===== config.mk =====
export PLATFORM = ihp-sg13g2
export DESIGN_NAME = alu_ctrl_stage
export DESIGN_NICKNAME = d
export VERILOG_FILES = /design/src/rtl/alu_ctrl_stage_pkg.sv /design/src/rtl/alu_ctrl_stage_decode.sv /design/src/rtl/alu_ctrl_stage.sv
export SDC_FILE = /design/constraint.sdc
export NUM_CORES = 1
export LEC_CHECK = 0
export BUFFER_PORTS_ARGS = -buffer_cell sg13g2_buf_4
export CELL_PAD_IN_SITES_DETAIL_PLACEMENT = 1
export CELL_PAD_IN_SITES_GLOBAL_PLACEMENT = 1
export CORE_MARGIN = 18
export CORE_UTILIZATION = 30
export CTS_BUF_LIST = sg13g2_buf_16
export CTS_CLUSTER_SIZE = 4
export DETAILED_ROUTE_END_ITERATION = 10
export PLACE_DENSITY = 0.61
export REMOVE_ABC_BUFFERS = 1
export SYNTH_ARGS = -nofsm -noshare
export SYNTH_HDL_FRONTEND = slang
export SYNTH_SLANG_ARGS = --single-unit

===== constraint.sdc =====
create_clock -name clk -period 2.5 [get_ports clk]
set_input_delay 0.5 -clock clk [delete_from_list [all_inputs] [get_ports clk]]
set_output_delay 0.5 -clock clk [all_outputs]
set_load 0.02 [all_outputs]

===== src/rtl/alu_ctrl_stage_pkg.sv =====
// Opcode fields, ALU function codes and FSM state encoding for the ALU-control decode stage.
// Immediate opcodes reuse the REGISTER-class op_lo code points.
package alu_ctrl_stage_pkg;

    localparam logic [3:0] OP_REGISTER = 4'b0000;
    localparam logic [3:0] OP_ANDI     = 4'b0001;
    localparam logic [3:0] OP_ORI      = 4'b0010;
    localparam logic [3:0] OP_XORI     = 4'b0011;
    localparam logic [3:0] OP_SPECIAL  = 4'b0100;
    localparam logic [3:0] OP_ADDI     = 4'b0101;
    localparam logic [3:0] OP_ADDUI    = 4'b0110;
    localparam logic [3:0] OP_ADDCI    = 4'b0111;
    localparam logic [3:0] OP_SUBI     = 4'b1001;
    localparam logic [3:0] OP_SUBCI    = 4'b1010;
    localparam logic [3:0] OP_CMPI     = 4'b1011;
    localparam logic [3:0] OP_MULI     = 4'b1110;

    localparam logic [3:0] FN_AND = 4'b0001;
    localparam logic [3:0] FN_OR  = 4'b0010;
    localparam logic [3:0] FN_XOR = 4'b0011;
    localparam logic [3:0] FN_ADD = 4'b0101;
    localparam logic [3:0] FN_SUB = 4'b1001;
    localparam logic [3:0] FN_CMP = 4'b1011;
    localparam logic [3:0] FN_MUL = 4'b1110;

    localparam logic [3:0] ALU_OP_AND  = 4'b0000;
    localparam logic [3:0] ALU_OP_OR   = 4'b0001;
    localparam logic [3:0] ALU_OP_ADD  = 4'b0010;
    localparam logic [3:0] ALU_OP_CMP  = 4'b0011;
    localparam logic [3:0] ALU_OP_NOP  = 4'b0011;
    localparam logic [3:0] ALU_OP_XOR  = 4'b0100;
    localparam logic [3:0] ALU_OP_ADDC = 4'b0110;
    localparam logic [3:0] ALU_OP_MUL  = 4'b0111;
    localparam logic [3:0] ALU_OP_SUB  = 4'b1010;
    localparam logic [3:0] ALU_OP_SUBC = 4'b1110;

    typedef enum logic [1:0] {
        ST_IDLE = 2'b00,
        ST_WAIT = 2'b01,
        ST_HOLD = 2'b10
    } state_t;

endpackage


===== src/rtl/alu_ctrl_stage_decode.sv =====
// Purpose: combinational {op_hi,op_lo} -> {alu_op,flag_we,illegal,is_mul}; carry ops under ALU_CARRY_OPS_EN.
// Latency: 0 cycles (pure combinational).
// Backpressure: none; consumer registers the result on accept.
module alu_op_decode
    import alu_ctrl_stage_pkg::*;
#(
    parameter int OPW  = 4,
    parameter int AOPW = 4
) (
    input  logic [OPW-1:0]  op_hi,
    input  logic [OPW-1:0]  op_lo,
    output logic [AOPW-1:0] alu_op,
    output logic            flag_we,
    output logic            illegal,
    output logic            is_mul
);

    logic [3:0] hi4;
    logic [3:0] lo4;
    logic [3:0] op4;
    logic       hi_ext;
    logic       lo_ext;
    logic       base_illegal;

    assign hi4 = op_hi[3:0];
    assign lo4 = op_lo[3:0];

    // Extra opcode bits on wide builds must be zero; op_lo only matters for REGISTER class.
    generate
        if (OPW > 4) begin : g_wide
            assign hi_ext = |op_hi[OPW-1:4];
            assign lo_ext = |op_lo[OPW-1:4];
        end else begin : g_narrow
            assign hi_ext = 1'b0;
            assign lo_ext = 1'b0;
        end
    endgenerate

    always_comb begin
        op4          = ALU_OP_NOP;
        flag_we      = 1'b0;
        base_illegal = 1'b0;
        is_mul       = 1'b0;
        case (hi4)
            OP_REGISTER: begin
                case (lo4)
                    FN_AND: op4 = ALU_OP_AND;
                    FN_OR:  op4 = ALU_OP_OR;
                    FN_XOR: op4 = ALU_OP_XOR;
                    FN_ADD: begin op4 = ALU_OP_ADD; flag_we = 1'b1; end
                    FN_SUB: begin op4 = ALU_OP_SUB; flag_we = 1'b1; end
                    FN_CMP: begin op4 = ALU_OP_CMP; flag_we = 1'b1; end
                    FN_MUL: begin op4 = ALU_OP_MUL; is_mul  = 1'b1; end
                    default: base_illegal = 1'b1;
                endcase
                if (lo_ext) base_illegal = 1'b1;
            end
            OP_ANDI:    op4 = ALU_OP_AND;
            OP_ORI:     op4 = ALU_OP_OR;
            OP_XORI:    op4 = ALU_OP_XOR;
            OP_ADDI:    begin op4 = ALU_OP_ADD; flag_we = 1'b1; end
            OP_SUBI:    begin op4 = ALU_OP_SUB; flag_we = 1'b1; end
            OP_CMPI:    begin op4 = ALU_OP_CMP; flag_we = 1'b1; end
            OP_MULI:    begin op4 = ALU_OP_MUL; is_mul  = 1'b1; end
            OP_SPECIAL: op4 = ALU_OP_NOP;
`ifdef ALU_CARRY_OPS_EN
            OP_ADDUI:   op4 = ALU_OP_ADDC;
            OP_ADDCI:   begin op4 = ALU_OP_ADDC; flag_we = 1'b1; end
            OP_SUBCI:   begin op4 = ALU_OP_SUBC; flag_we = 1'b1; end
`endif
            default:    base_illegal = 1'b1;
        endcase
        if (base_illegal || hi_ext) begin
            op4     = ALU_OP_NOP;
            flag_we = 1'b0;
            is_mul  = 1'b0;
        end
    end

    assign illegal = base_illegal | hi_ext;
    assign alu_op  = AOPW'(op4);

endmodule


===== src/rtl/alu_ctrl_stage.sv =====
// Purpose: registered ALU-control decode stage with single-entry output buffer (carry ops: ALU_CARRY_OPS_EN).
// Latency: 1 cycle accept->out_valid; MUL/MULI take MUL_LAT cycles.
// Backpressure: holds entry until out_ready; in_ready low during multiply wait; flush squashes.
module alu_ctrl_stage
    import alu_ctrl_stage_pkg::*;
#(
    parameter int OPW     = 4,
    parameter int AOPW    = 4,
    parameter int MUL_LAT = 3
) (
    input  logic            clk,
    input  logic            rst_n,
    input  logic            flush,
    input  logic            in_valid,
    output logic            in_ready,
    input  logic [OPW-1:0]  op_hi,
    input  logic [OPW-1:0]  op_lo,
    output logic            out_valid,
    input  logic            out_ready,
    output logic [AOPW-1:0] alu_op,
    output logic            flag_we,
    output logic            illegal,
    output logic            mul_busy
);

    localparam logic [3:0] MUL_RELOAD = 4'(MUL_LAT - 1);

    state_t          state;
    logic [3:0]      cnt;
    logic            accept;
    logic [AOPW-1:0] dec_op;
    logic            dec_fw;
    logic            dec_ill;
    logic            dec_mul;

    alu_op_decode #(.OPW(OPW), .AOPW(AOPW)) u_decode (
        .op_hi   (op_hi),
        .op_lo   (op_lo),
        .alu_op  (dec_op),
        .flag_we (dec_fw),
        .illegal (dec_ill),
        .is_mul  (dec_mul)
    );

    assign in_ready = (state == ST_IDLE) | ((state == ST_HOLD) & out_ready);
    assign accept   = in_valid & in_ready & ~flush;

    always_ff @(posedge clk or negedge rst_n) begin
        if (!rst_n) begin
            state     <= ST_IDLE;
            cnt       <= 4'd0;
            out_valid <= 1'b0;
            mul_busy  <= 1'b0;
            alu_op    <= AOPW'(ALU_OP_NOP);
            flag_we   <= 1'b0;
            illegal   <= 1'b0;
        end else if (flush) begin
            // Decode registers keep their last value; only the entry is dropped.
            state     <= ST_IDLE;
            cnt       <= 4'd0;
            out_valid <= 1'b0;
            mul_busy  <= 1'b0;
        end else if (accept) begin
            alu_op  <= dec_op;
            flag_we <= dec_fw;
            illegal <= dec_ill;
            if (dec_mul && (MUL_LAT > 1)) begin
                state     <= ST_WAIT;
                cnt       <= MUL_RELOAD;
                out_valid <= 1'b0;
                mul_busy  <= 1'b1;
            end else begin
                state     <= ST_HOLD;
                out_valid <= 1'b1;
                mul_busy  <= 1'b0;
            end
        end else begin
            case (state)
                ST_WAIT: begin
                    cnt <= cnt - 4'd1;
                    if (cnt == 4'd1) begin
                        state     <= ST_HOLD;
                        out_valid <= 1'b1;
                        mul_busy  <= 1'b0;
                    end
                end
                ST_HOLD: begin
                    if (out_ready) begin
                        state     <= ST_IDLE;
                        out_valid <= 1'b0;
                    end
                end
                default: state <= ST_IDLE;
            endcase
        end
    end

endmodule

==> flow_results.org, run 1 <==
** Detailed routing
- Drt initial violations :: 46
- Final routed DRC violation total :: 0
- First drt pass iteration count :: 4
- Final routed wirelength across all metal layers :: 3560 µm
- After detailed routing, the number of vias per cell comes to 6.09.
- After detailed routing, the average wire length per cell comes to 24.1 µm.
- Remaining antenna violation count :: 0
- The final route contains 902 vias.

** Timing
- The clock arrives with 1.66 ps of skew.
- Max-slew violation count :: 0
- Period utilisation layout :: 56.0%
- The worst pin sits at a relative slew slack of 89.2%.
- For the pin with the worst max-slew slack, the measured transition is 271 ps.
- Setup violations remaining at the end of the flow were counted as 0.
- Total count of hold-check failures in the final report :: 0
- The max-fanout violation count came to 0.
- Max Fclk :: 0.714 GHz
- Unrepaired setup endpoints after global routing :: false
- Adding up every negative setup slack in the final design gives 0 ps.
- Final critical path time including I/O delays and setup :: 1400 ps

** CTS
- Library cell used as clock root buffer :: sg13g2_buf_16
- After clock tree synthesis, the repair step resized 0 gates.
- Clock net sink count :: 14
- Clock transition at the register clock pins on the worst setup and hold paths after CTS :: 20 ps
- Maximum number of buffers from clock root to sink :: 2
- Worst skew pair latency :: 120 ps
- Clock tree from TritonCTS :: done
- After clock tree synthesis, the flow added hold-fix buffers numbering 0.
- Total setup buffers inserted after CTS :: 0
- Number of buffers added by the clock tree synthesis step :: 3
- Level count of the clock H-tree :: 1

** Power and ir drop
- Across the VDD grid, the largest voltage drop is 1.17 mV.
- Register share of total power :: 49.3%
- Net switching fraction of the power :: 20.2%
- Switching power of the nets :: 153 µW
- PD cells :: 352 nW/µm²
- Combinational logic burns 19.6% of the power.
- Clk network pwr share :: 31.1%
- Leakage Power :: 200 nW
- Total internal power :: 603 µW
- Pwr Total :: 756 µW

** Floorplan
- Row generation in the floorplan step produced 19 rows.
- Number of placed I/O pins :: 22
- The core region is 5410 µm².
- Width of the die :: 112 µm
- Vertical extent of the die :: 112 µm
- Die outline area :: 12500 µm²
- Num tapcells :: 0
- Once the floorplan was initialized, standard cells occupied 31.9% of the core.

** Logic synthesis
- Netlist cell types :: 27
- #FFs+latches synth :: 14
- The synthesized netlist occupies a cell area of 1730 µm².
- Post-synthesis instance total :: 123
- Yosys warning count :: 1
- Avg Inst Size Synth :: 14.0 µm²
- After synthesis, flip-flops and latches occupy 39.7% of the total area.
- The synthesized design spends more area on one cell type than any other, namely sg13g2_dfrbpq_1.
- In this run the biggest area consumer among cell types represents 39.7% of the synthesized area.
- Biggest area contributors in the synthesized netlist :: sg13g2_dfrbpq_1, sg13g2_o21ai_1, sg13g2_a21oi_1

** Global routing
- Global routing used 0% of the available Metal4 tracks.
- Entering global routing, the biggest net connects 9 pins.
- Total Routing Usage GR :: 4.29%
- For this run the aggregate overflow at the end of global routing stands at 0.
- Global routing used 10.9% of the available Metal2 tracks.
- The number of antenna violations at the first check in global routing is 0.
- The via count of the first global-routing pass was 1022.
- Global routing consumed, on the Metal3 layer, 6.81% of the routing resources.
- The first global-routing pass estimated 6030 µm of wire.
- Busiest metal layer after global routing :: Metal2

** Critical path
- The setup path with the least slack is of type input pin to flip-flop.
- STA classifies the critical path endpoint as a flip-flop.
- CP arrival :: 1390 ps
- CP Launch Type :: input pin
- STA puts the critical path data required time at 2490 ps.
- In this run the worst path has a maximum fanout of 7.
- R2r worst-path depth :: 6

** Hold path
- The worst hold path belongs to the class flip-flop to flip-flop.
- Number of cells on the worst hold path :: 2

** Place
- Buffers placed on the I/O ports in this run total 21.
- Final weighted congestion in routability-driven placement :: 0.469
- Detail Placement HPWL :: 2860 µm

** Layout
- Most frequent cells in the layout :: sg13g2_buf_4, sg13g2_o21ai_1, sg13g2_dfrbpq_1
- In the final layout, the share of cells above drive strength 1 is 18.9%.
- Compared with the post-synthesis result, the final layout area differs by 24.4%.
- Leaving out fill and tap cells, the most frequent cell in the layout is sg13g2_buf_4.
- Ant. Diodes :: 0
- For this run, the post-layout net count is 163.

** Flow run
- Max cap viols :: 0

** Run status
- Outcome :: finished, final reports clean
final timing paths:
kind	startpoint	to	slack, ps
max reg2reg	state[0]	cnt[1]	1290
min	illegal	illegal	290
max	in_valid	cnt[1]	1100
min in group asynchronous	rst_n	cnt[3]	600
min reg2reg	illegal	illegal	290
max in group asynchronous	rst_n	flag_we	1640
final cells by class:
cell class              count  area, µm²
clock buffers               3        136
fillers                   413       3260
inverters                   8       43.5
multi-input cells          97        942
flip-flops and latches     14        686
repair buffers             26        341
routing by layer:
metal   share of wire (%)  up-vias  routed length [µm]
Metal3                 45        2                1620
Metal4               0.17        0                   6
Metal1                  -      492                   -
Metal5                  0        -                   0
Metal2                 54      408                1940
cells by family (layout without fill, tap and decap cells):
group           count (synthesis)  count (layout)  share of synthesized area (%)
mux                             3               3                           3.15
flops                          14              14                           39.7
compound gates                 36              36                           20.3
simple gates                   58              58                           31.1
buf+inv                        12              37                           5.78
flip-flops by register name, indices dropped and copies added, names as in the netlist:
register,flops
alu_op,4
cnt,4
flag_we,1
illegal,1
mul_busy,1
out_valid,1
state,2
critical path, stage by stage:
cell and delay, ps:
sg13g2_buf_4 70, sg13g2_nand2b_1 90, sg13g2_nor3_2 170, sg13g2_and3_1 190
sg13g2_buf_1 160, sg13g2_or4_1 130, sg13g2_nand4_1 90
power by group through the flow:
stage,logic (mW),registers (mW),clock network [mW]
after floorplan,0.0728,0.380,0
after global placement,0.149,0.374,0
after detailed placement,0.150,0.375,0
after CTS,0.151,0.373,0.239
after global routing,0.165,0.377,0.248
final,0.148,0.373,0.235
synth_stat cells:
master	count
sg13g2_a21oi_1	11
sg13g2_a21o_1	4
sg13g2_buf_2	2
sg13g2_buf_4	1
sg13g2_a22oi_1	5
sg13g2_nand4_1	3
sg13g2_and4_1	1
sg13g2_inv_1	8
sg13g2_nand2_1	8
sg13g2_nor3_2	1
sg13g2_nand3_1	1
sg13g2_nor3_1	4
sg13g2_nand2b_1	3
sg13g2_mux2_1	3
sg13g2_nor4_1	2
sg13g2_and3_1	1
sg13g2_and2_1	4
sg13g2_nand3b_1	2
sg13g2_or2_1	5
sg13g2_nor2_1	12
sg13g2_nor2b_2	2
sg13g2_buf_8	1
sg13g2_or4_1	1
sg13g2_o21ai_1	16
sg13g2_dfrbpq_1	14
sg13g2_nor2b_1	7
sg13g2_nor2_2	1
metrics by stage:
step / worst slack [ps] / instances / utilization [%] / hold WS, ps / cell area, µm²
global route: 957 / 148 / 39.7 / 315 / 2150
detailed placement: 946 / 145 / 37.2 / 287 / 2010
CTS: 1090 / 148 / 39.7 / 294 / 2150
global placement: 988 / 145 / 37.2 / 290 / 2010
finish: 1100 / 148 / 39.7 / 290 / 2150
floorplan: 1100 / 119 / - / 283 / 1670
No activity file was read; power rests on OpenSTA's default activity.
==> run 2: changes to the inputs <==
==> constraint.sdc (replaced) <==
create_clock -name clk -period 1.45 [get_ports clk]
set_input_delay 0.29 -clock clk [delete_from_list [all_inputs] [get_ports clk]]
set_output_delay 0.29 -clock clk [all_outputs]
set_load 0.02 [all_outputs]
==> flow_results.org, run 2 (synthesized netlist as in run 1, its figures left out) <==
** Critical path
- Worst setup EP type :: flip-flop
- R2r worst-path depth :: 5
- Data required time at the worst endpoint :: 1440 ps
- Across all register-to-register paths, the minimum setup slack is 280 ps.
- CP Launch Type :: flip-flop
- Reg2Reg Capture Point :: cnt[1]
- At the worst endpoint, the arrival time is 1150 ps.
- Kind of critical path :: flip-flop to flip-flop
- Along the worst path, the maximum fanout reaches 8.
- FF-to-FF Start :: state[0]

** Timing
- Clock skew :: 0.978 ps
- Max-slew violation count :: 0
- At the pin with the least slew margin, the transition time is 305 ps.
- In the final timing run, aggregate negative setup slack is 0 ps.
- Worst slew slack as a fraction of its limit :: 87.8%
- Static timing analysis puts the maximum clock frequency at 0.858 GHz.
- The number of hold violations in the final report came to 0.
- Setup repair after global routing left no endpoint under its margin.
- Final critical path time including I/O delays and setup :: 1170 ps
- Number of max-fanout violations in the final report :: 0
- Setup violations remaining at the end of the flow were counted as 0.
- Period utilisation layout :: 80.4%

** Place
- Summed over all nets, the half-perimeter wirelength after detailed placement is 2890 µm.
- At the end of routability-driven placement, the weighted congestion stood at 0.473.
- Number of buffers inserted by port buffering :: 21

** Power and ir drop
- For this design the static power due to leakage is 201 nW.
- Total power for the finished layout comes to 1.31 mW.
- Max VDD drop :: 1.43 mV
- Power spread over the standard cell area amounts to 609 nW/µm².

** Floorplan
- Core box area :: 5410 µm²
- The die covers 12500 µm².
- The floorplan has 19 rows.
- During tapcell insertion the tool placed 0 well taps.
- Initial standard-cell utilization of the core :: 31.9%
- Number of placed I/O pins :: 22
- The die is 112 µm tall.
- Width of the die :: 112 µm

** Layout
- FF/Latch Area :: 686 µm²
- Summing all multi-input logic gate instances after layout gives 942 µm².
- Ant. Diodes :: 0
- In the layout the commonest cells are sg13g2_buf_4, sg13g2_o21ai_1, sg13g2_dfrbpq_1.
- The largest registers in the layout are alu_op x4, cnt x4, state x2.
- The library cell used most frequently in the layout, excluding fill and tap cells, is sg13g2_buf_4.
- Fill cells in the final layout number 401.
- Fraction of final layout cells sized beyond drive strength 1 :: 18.9%
- Relative to the synthesized area, the layout overhead comes to 24.4%.
- In the final design database the tool counted 163 nets.

** Detailed routing
- Wires add up to 3620 µm.
- Average routed wire per standard cell :: 24.5 µm
- Routed vias/inst :: 6.12
- Via count of the routed design :: 906
- Once detail routing completed, the nets flagged for antenna violations numbered 0.
- Final routed DRC violation total :: 0
- First drt pass iteration count :: 4
- Drt initial violations :: 20

** Hold path
- Path class of the lowest-slack min-delay path :: flip-flop to flip-flop
- The worst hold path terminates at illegal.
- Along the worst hold path, the cell count comes to 2.
- The worst hold path begins at illegal.

** CTS
- Clock transition at the register clock pins on the worst setup and hold paths after CTS :: 20 ps
- Count of cells resized by post-cts repair :: 0
- Number of buffers added by the clock tree synthesis step :: 3
- Level count of the clock H-tree :: 1
- Maximum number of buffers from clock root to sink :: 2
- Total setup buffers inserted after CTS :: 0
- Buffers inserted to repair hold after CTS numbered 0.
- TritonCTS built the clock tree.
- Library cell used as clock root buffer :: sg13g2_buf_16
- Clock latency on the worst-skew pair, taken at its later pin, is 120 ps.
- Clock net sink count :: 14

** Global routing
- The number of antenna violations at the first check in global routing came to 0.
- Global-route wire length before repair :: 5930 µm
- Global routing consumed, over all layers together, 4.34% of the routing resources.
- Entering global routing, the biggest net connects 9 pins.
- The via count of the first global-routing pass was 993.
- Total congestion overflow :: 0

** Run status
- The run finished with clean final reports.

** Flow run
- Max cap viols :: 0
==> run 2: metal layers <==
layer / vias to the layer above / wire (µm) / track usage (%) / part of all wire, %
Metal1: 492 / - / - / -
Metal2: 414 / 1950 / 10.7 / 54
Metal3: 0 / 1680 / 7.07 / 46
Metal4: 0 / 0 / 0 / 0
Metal5: - / 0 / 0 / 0
==> run 2: stage by stage <==
stage / cells / setup slack, ps / hold WS, ps / cell area, µm² / utilization [%]
after global placement: 145 / 165 / 285 / 2010 / 37.2
final: 148 / 284 / 294 / 2150 / 39.7
after detailed placement: 145 / 150 / 296 / 2010 / 37.2
after global routing: 148 / 116 / 315 / 2150 / 39.7
after floorplan: 119 / 258 / 283 / 1670 / -
after CTS: 148 / 260 / 296 / 2150 / 39.7
==> run 2: report_power, final <==
part           internal, mW  switching (mW)  total (mW)
logic                 0.127           0.131       0.258
registers             0.611          0.0310       0.642
clock network         0.301           0.107       0.409
total                  1.04           0.269        1.31
==> run 2: worst max-delay path, cell delays in order (launching register included) <==
cell	delay (ps)
sg13g2_dfrbpq_1	210
sg13g2_nand2b_1	140
sg13g2_nor3_2	190
sg13g2_and3_1	260
sg13g2_or4_1	140
sg13g2_nand4_1	90
==> run 2: final cells by class <==
type / count / share of cell area [%]
Multi-Input combinational cell: 97 / 43.8
Sequential cell: 14 / 31.9
Timing Repair Buffer: 26 / 15.9
Clock buffer: 3 / 6.33
Inverter: 8 / 2.03
==> run 2: worst max path at each step <==
stage,start,endpoint,slack [ps],cells after the start
CTS,state[0],cnt[1],260,5
floorplan,in_valid,cnt[1],260,5
finish,state[0],cnt[1],280,5
global placement,in_valid,cnt[1],170,6
detailed placement,in_valid,cnt[1],150,6
global route,state[0],cnt[0],120,6
==> run 3: changes to the inputs <==
--- a/config.mk
+++ b/config.mk
@@ -5,6 +5,7 @@
 export SDC_FILE = /design/constraint.sdc
 export NUM_CORES = 1
 export LEC_CHECK = 0
+export ABC_AREA = 1
 export BUFFER_PORTS_ARGS = -buffer_cell sg13g2_buf_4
 export CELL_PAD_IN_SITES_DETAIL_PLACEMENT = 1
 export CELL_PAD_IN_SITES_GLOBAL_PLACEMENT = 1
@@ -13,7 +14,7 @@
 export CTS_BUF_LIST = sg13g2_buf_16
 export CTS_CLUSTER_SIZE = 4
 export DETAILED_ROUTE_END_ITERATION = 10
-export PLACE_DENSITY = 0.61
+export PLACE_DENSITY = 0.65
 export REMOVE_ABC_BUFFERS = 1
 export SYNTH_ARGS = -nofsm -noshare
 export SYNTH_HDL_FRONTEND = slang
==> constraint.sdc (replaced) <==
create_clock -name clk -period 1 [get_ports clk]
set_input_delay 0.2 -clock clk [delete_from_list [all_inputs] [get_ports clk]]
set_output_delay 0.2 -clock clk [all_outputs]
set_load 0.02 [all_outputs]
==> flow_results.org, run 3 <==
** Logic synthesis
- Biggest area contributors in the synthesized netlist :: sg13g2_dfrbpq_1, sg13g2_nand2_1, sg13g2_nand3_1
- The biggest area contributor in the post-synthesis netlist is sg13g2_dfrbpq_1.
- Ranked by instance count, the synthesized netlist is headed by sg13g2_nand2_1, sg13g2_inv_1, sg13g2_nor2_1.
- In this run the biggest area consumer among cell types represents 42.1% of the synthesized area.
- Post-synthesis instance total :: 129
- For this run, the number of Yosys warnings is 1.
- The cell area that synthesis handed to floorplanning was 1630 µm².
- After synthesis the netlist holds a flip-flop and latch count of 14.
- In the synthesized netlist the dominant register cell turns out to be sg13g2_dfrbpq_1.
- sg13g2_nand2_1 is the most common cell in the netlist.
- Share of the yosys chip area belonging to registers :: 42.1%
- In this run the mean area of a mapped cell was 12.6 µm².
- Netlist cell types :: 19

** Floorplan
- Initial standard-cell utilization of the core :: 30.9%
- Width of the die :: 110 µm
- Vertical extent of the die :: 110 µm
- The flow inserted 0 tap cells.
- The floorplan step defined a die boundary enclosing 12000 µm².
- Number of placed I/O pins :: 22
- Row count :: 19
- Core box area :: 5270 µm²

** Timing
- Total count of hold-check failures in the final report :: 0
- Final total negative setup slack :: 0 ps
- Finish-stage setup viols :: 0
- Number of max-fanout violations in the final report :: 0
- At the pin with the least slew margin, the transition time is 173 ps.
- Static timing analysis puts the maximum clock frequency at 1.08 GHz.
- Max-slew violation count :: 0
- Period utilisation layout :: 92.9%
- The worst pin sits at a relative slew slack of 93.1%.
- Clock skew :: 0.109 ps
- Unrepaired setup endpoints after global routing :: false
- Final critical path time including I/O delays and setup :: 929 ps

** CTS
- Number of buffers added by the clock tree synthesis step :: 3
- CTS built an H-tree with a depth of 1.
- Clock tree from TritonCTS :: done
- After clock tree synthesis, the clock-pin slew on the worst setup and hold paths is 20 ps.
- The later pin in the worst-skew pair is clocked with a latency of 120 ps.
- Library cell used as clock root buffer :: sg13g2_buf_16
- Counting every sink on the clock net gives 14.
- Maximum number of buffers from clock root to sink :: 2
- Hold buffer count at cts :: 0

** Power and ir drop
- Combinational logic is responsible for 16.6% of the overall power.
- Switching power of the nets :: 338 µW
- Sequential cells burn 50.2% of the power.
- Net switching is 19.2% of the power.
- PD cells :: 797 nW/µm²
- Max VDD drop :: 2.68 mV
- For this design the static power due to leakage is 187 nW.
- The internal portion of the total power is 1.42 mW.
- In this run, the clock network consumes 33.2% of the power.

** Critical path
- The worst register-to-register path ends at out_valid.
- STA classifies the critical path endpoint as a flip-flop.
- Across all register-to-register paths, the minimum setup slack is 70 ps.
- CP arrival :: 940 ps
- Top delay family on crit path :: simple AND/OR/NAND/NOR gates
- Along the worst path, the maximum fanout reaches 5.
- Cell at the slowest stage of the critical path :: sg13g2_dfrbpq_2
- FF-to-FF Start :: state[1]
- Crit. Startpoint :: state[1]
- The critical path is of the flip-flop to flip-flop type.
- The critical path goes through nand2_2 > nand3_1 > buf_2 > nand4_1 > and2_1 > nand2_2 > nand2_1.
- Cell type with the highest occurrence count on the critical path :: sg13g2_nand2_2
- CP Launch Type :: flip-flop
- Data required time at the worst endpoint :: 1010 ps
- Buffers plus inverters on the worst setup path :: 1
- R2r worst-path depth :: 7
- In this design, the stage delay of the slowest critical-path cell is 200 ps.

** Layout
- Fraction of final layout cells sized beyond drive strength 1 :: 23.7%
- Fin nets :: 184
- The top cell types in the final layout, fill and taps aside, are sg13g2_nand2_1, sg13g2_buf_4, sg13g2_inv_1.
- Post-layout util :: 41.9%
- Fillcell total :: 396
- In the final layout, the multi-input gates occupy 826 µm².
- Once layout is done, the placed cells without fillers occupy 2210 µm².
- Biggest regs :: alu_op x4, cnt x4, state x2
- Registers take 688 µm².
- Leading cell type in the layout, fill and taps excluded :: sg13g2_nand2_1
- The area growth from synthesis to layout is 35.6%.
- The finished layout holds 169 standard cells, fillers aside.
- Ant. Diodes :: 0

** Global routing
- Total congestion overflow :: 0
- Total Routing Usage GR :: 4.25%
- The first global-routing pass estimated 5700 µm of wire.
- Number of antenna violations at the first check in global routing :: 0
- Vias in the first global route :: 969
- Largest net degree at the start of global routing :: 9

** Detailed routing
- Drt initial violations :: 90
- After detailed routing, the number of vias per cell comes to 5.43.
- Via count of the routed design :: 918
- Final routed DRC violation total :: 0
- The first detailed-routing pass ran for 4 iterations.
- Dividing the detail-routed wire length by the instance count gives 20.6 µm.
- Final routed wirelength across all metal layers :: 3480 µm
- Remaining antenna violation count :: 0

** Run status
- Outcome :: finished, final reports clean

** Place
- Post-Place Cell Area :: 2060 µm²
- Port buffering added 21 buffers.
- Detailed placement ended at an HPWL of 2860 µm.
- Routability-driven placement finished with a final weighted congestion of 0.488.
- Once placement completed, the tool counted placed cells totaling 165.

** Hold path
- Path class of the lowest-slack min-delay path :: input pin to async pin

** Flow run
- Max-cap violations in this run came to 0.
-- run 3: changes by cell type in the layout (fill, tap and decap cells not counted), moves of 4 or more --
cell,change
sg13g2_buf_2,+4
sg13g2_nand2_1,+18
sg13g2_buf_1,+6
sg13g2_a21oi_1,-4
sg13g2_nand3_1,+13
sg13g2_a21o_1,-4
sg13g2_or2_1,-5
sg13g2_inv_1,+11
sg13g2_nand2_2,+5
sg13g2_nor2b_1,-6
sg13g2_o21ai_1,-7
-- run 3: cell families (layout without fill, tap and decap cells) --
group	Yosys count	count (layout)	share of synthesized area, %
and+or+nand+nor	73	73	37.0
buffers and inverters	21	61	7.68
AOI/OAI and AO/OA	18	18	10.2
DFF	14	14	42.1
xor gates and xnor gates	2	2	1.78
muxes	1	1	1.23
-- run 3: through the flow --
step	power, mW	hold WS, ps	setup WS (ps)
6_report	1.76	289	70.9
5_1_grt	1.84	291	8.41
4_1_cts	1.78	287	45.8
3_5_place_dp	1.18	288	-0.582
3_3_place_gp	1.17	282	2.97
2_1_floorplan	1.03	277	5.93
-- run 3: worst max-delay path by stage --
| stage | end | depth (start not counted) |
|---|---|---|
| 5_1_grt | state[1] | 7 |
| 2_1_floorplan | out_valid | 8 |
| 3_5_place_dp | alu_op[3] | 7 |
| 6_report | out_valid | 7 |
| 4_1_cts | cnt[1] | 8 |
| 3_3_place_gp | alu_op[3] | 7 |
-- run 3: final cells by class --
type	count	area share (%)
flip-flops and latches	14	31.1
repair buffers	37	19.7
clock buffers	3	6.16
inverters	21	5.67
multi-input cells	94	37.4
-- run 3: power by group through the flow --
stage                     clock [mW]  combinational (mW)  sequential [mW]
after detailed placement           0               0.290            0.888
final                          0.585               0.292            0.885
after floorplan                    0               0.136            0.895
after global placement             0               0.284            0.887
after CTS                      0.598               0.295            0.884
after global routing           0.618               0.325            0.892
-- run 3: what timing repair did --
action                                  CTS  global route
gates resized for setup                   0             3
endpoints found under the setup margin    0             6
setup buffers                             0             1
hold endpoints to repair                  0             0
-- run 3: layer usage --
layer | wire length (µm) | track usage (%)
Metal5 | 0 | 0
Metal4 | 55 | 0
Metal3 | 1340 | 5.50
Metal2 | 2090 | 12.5
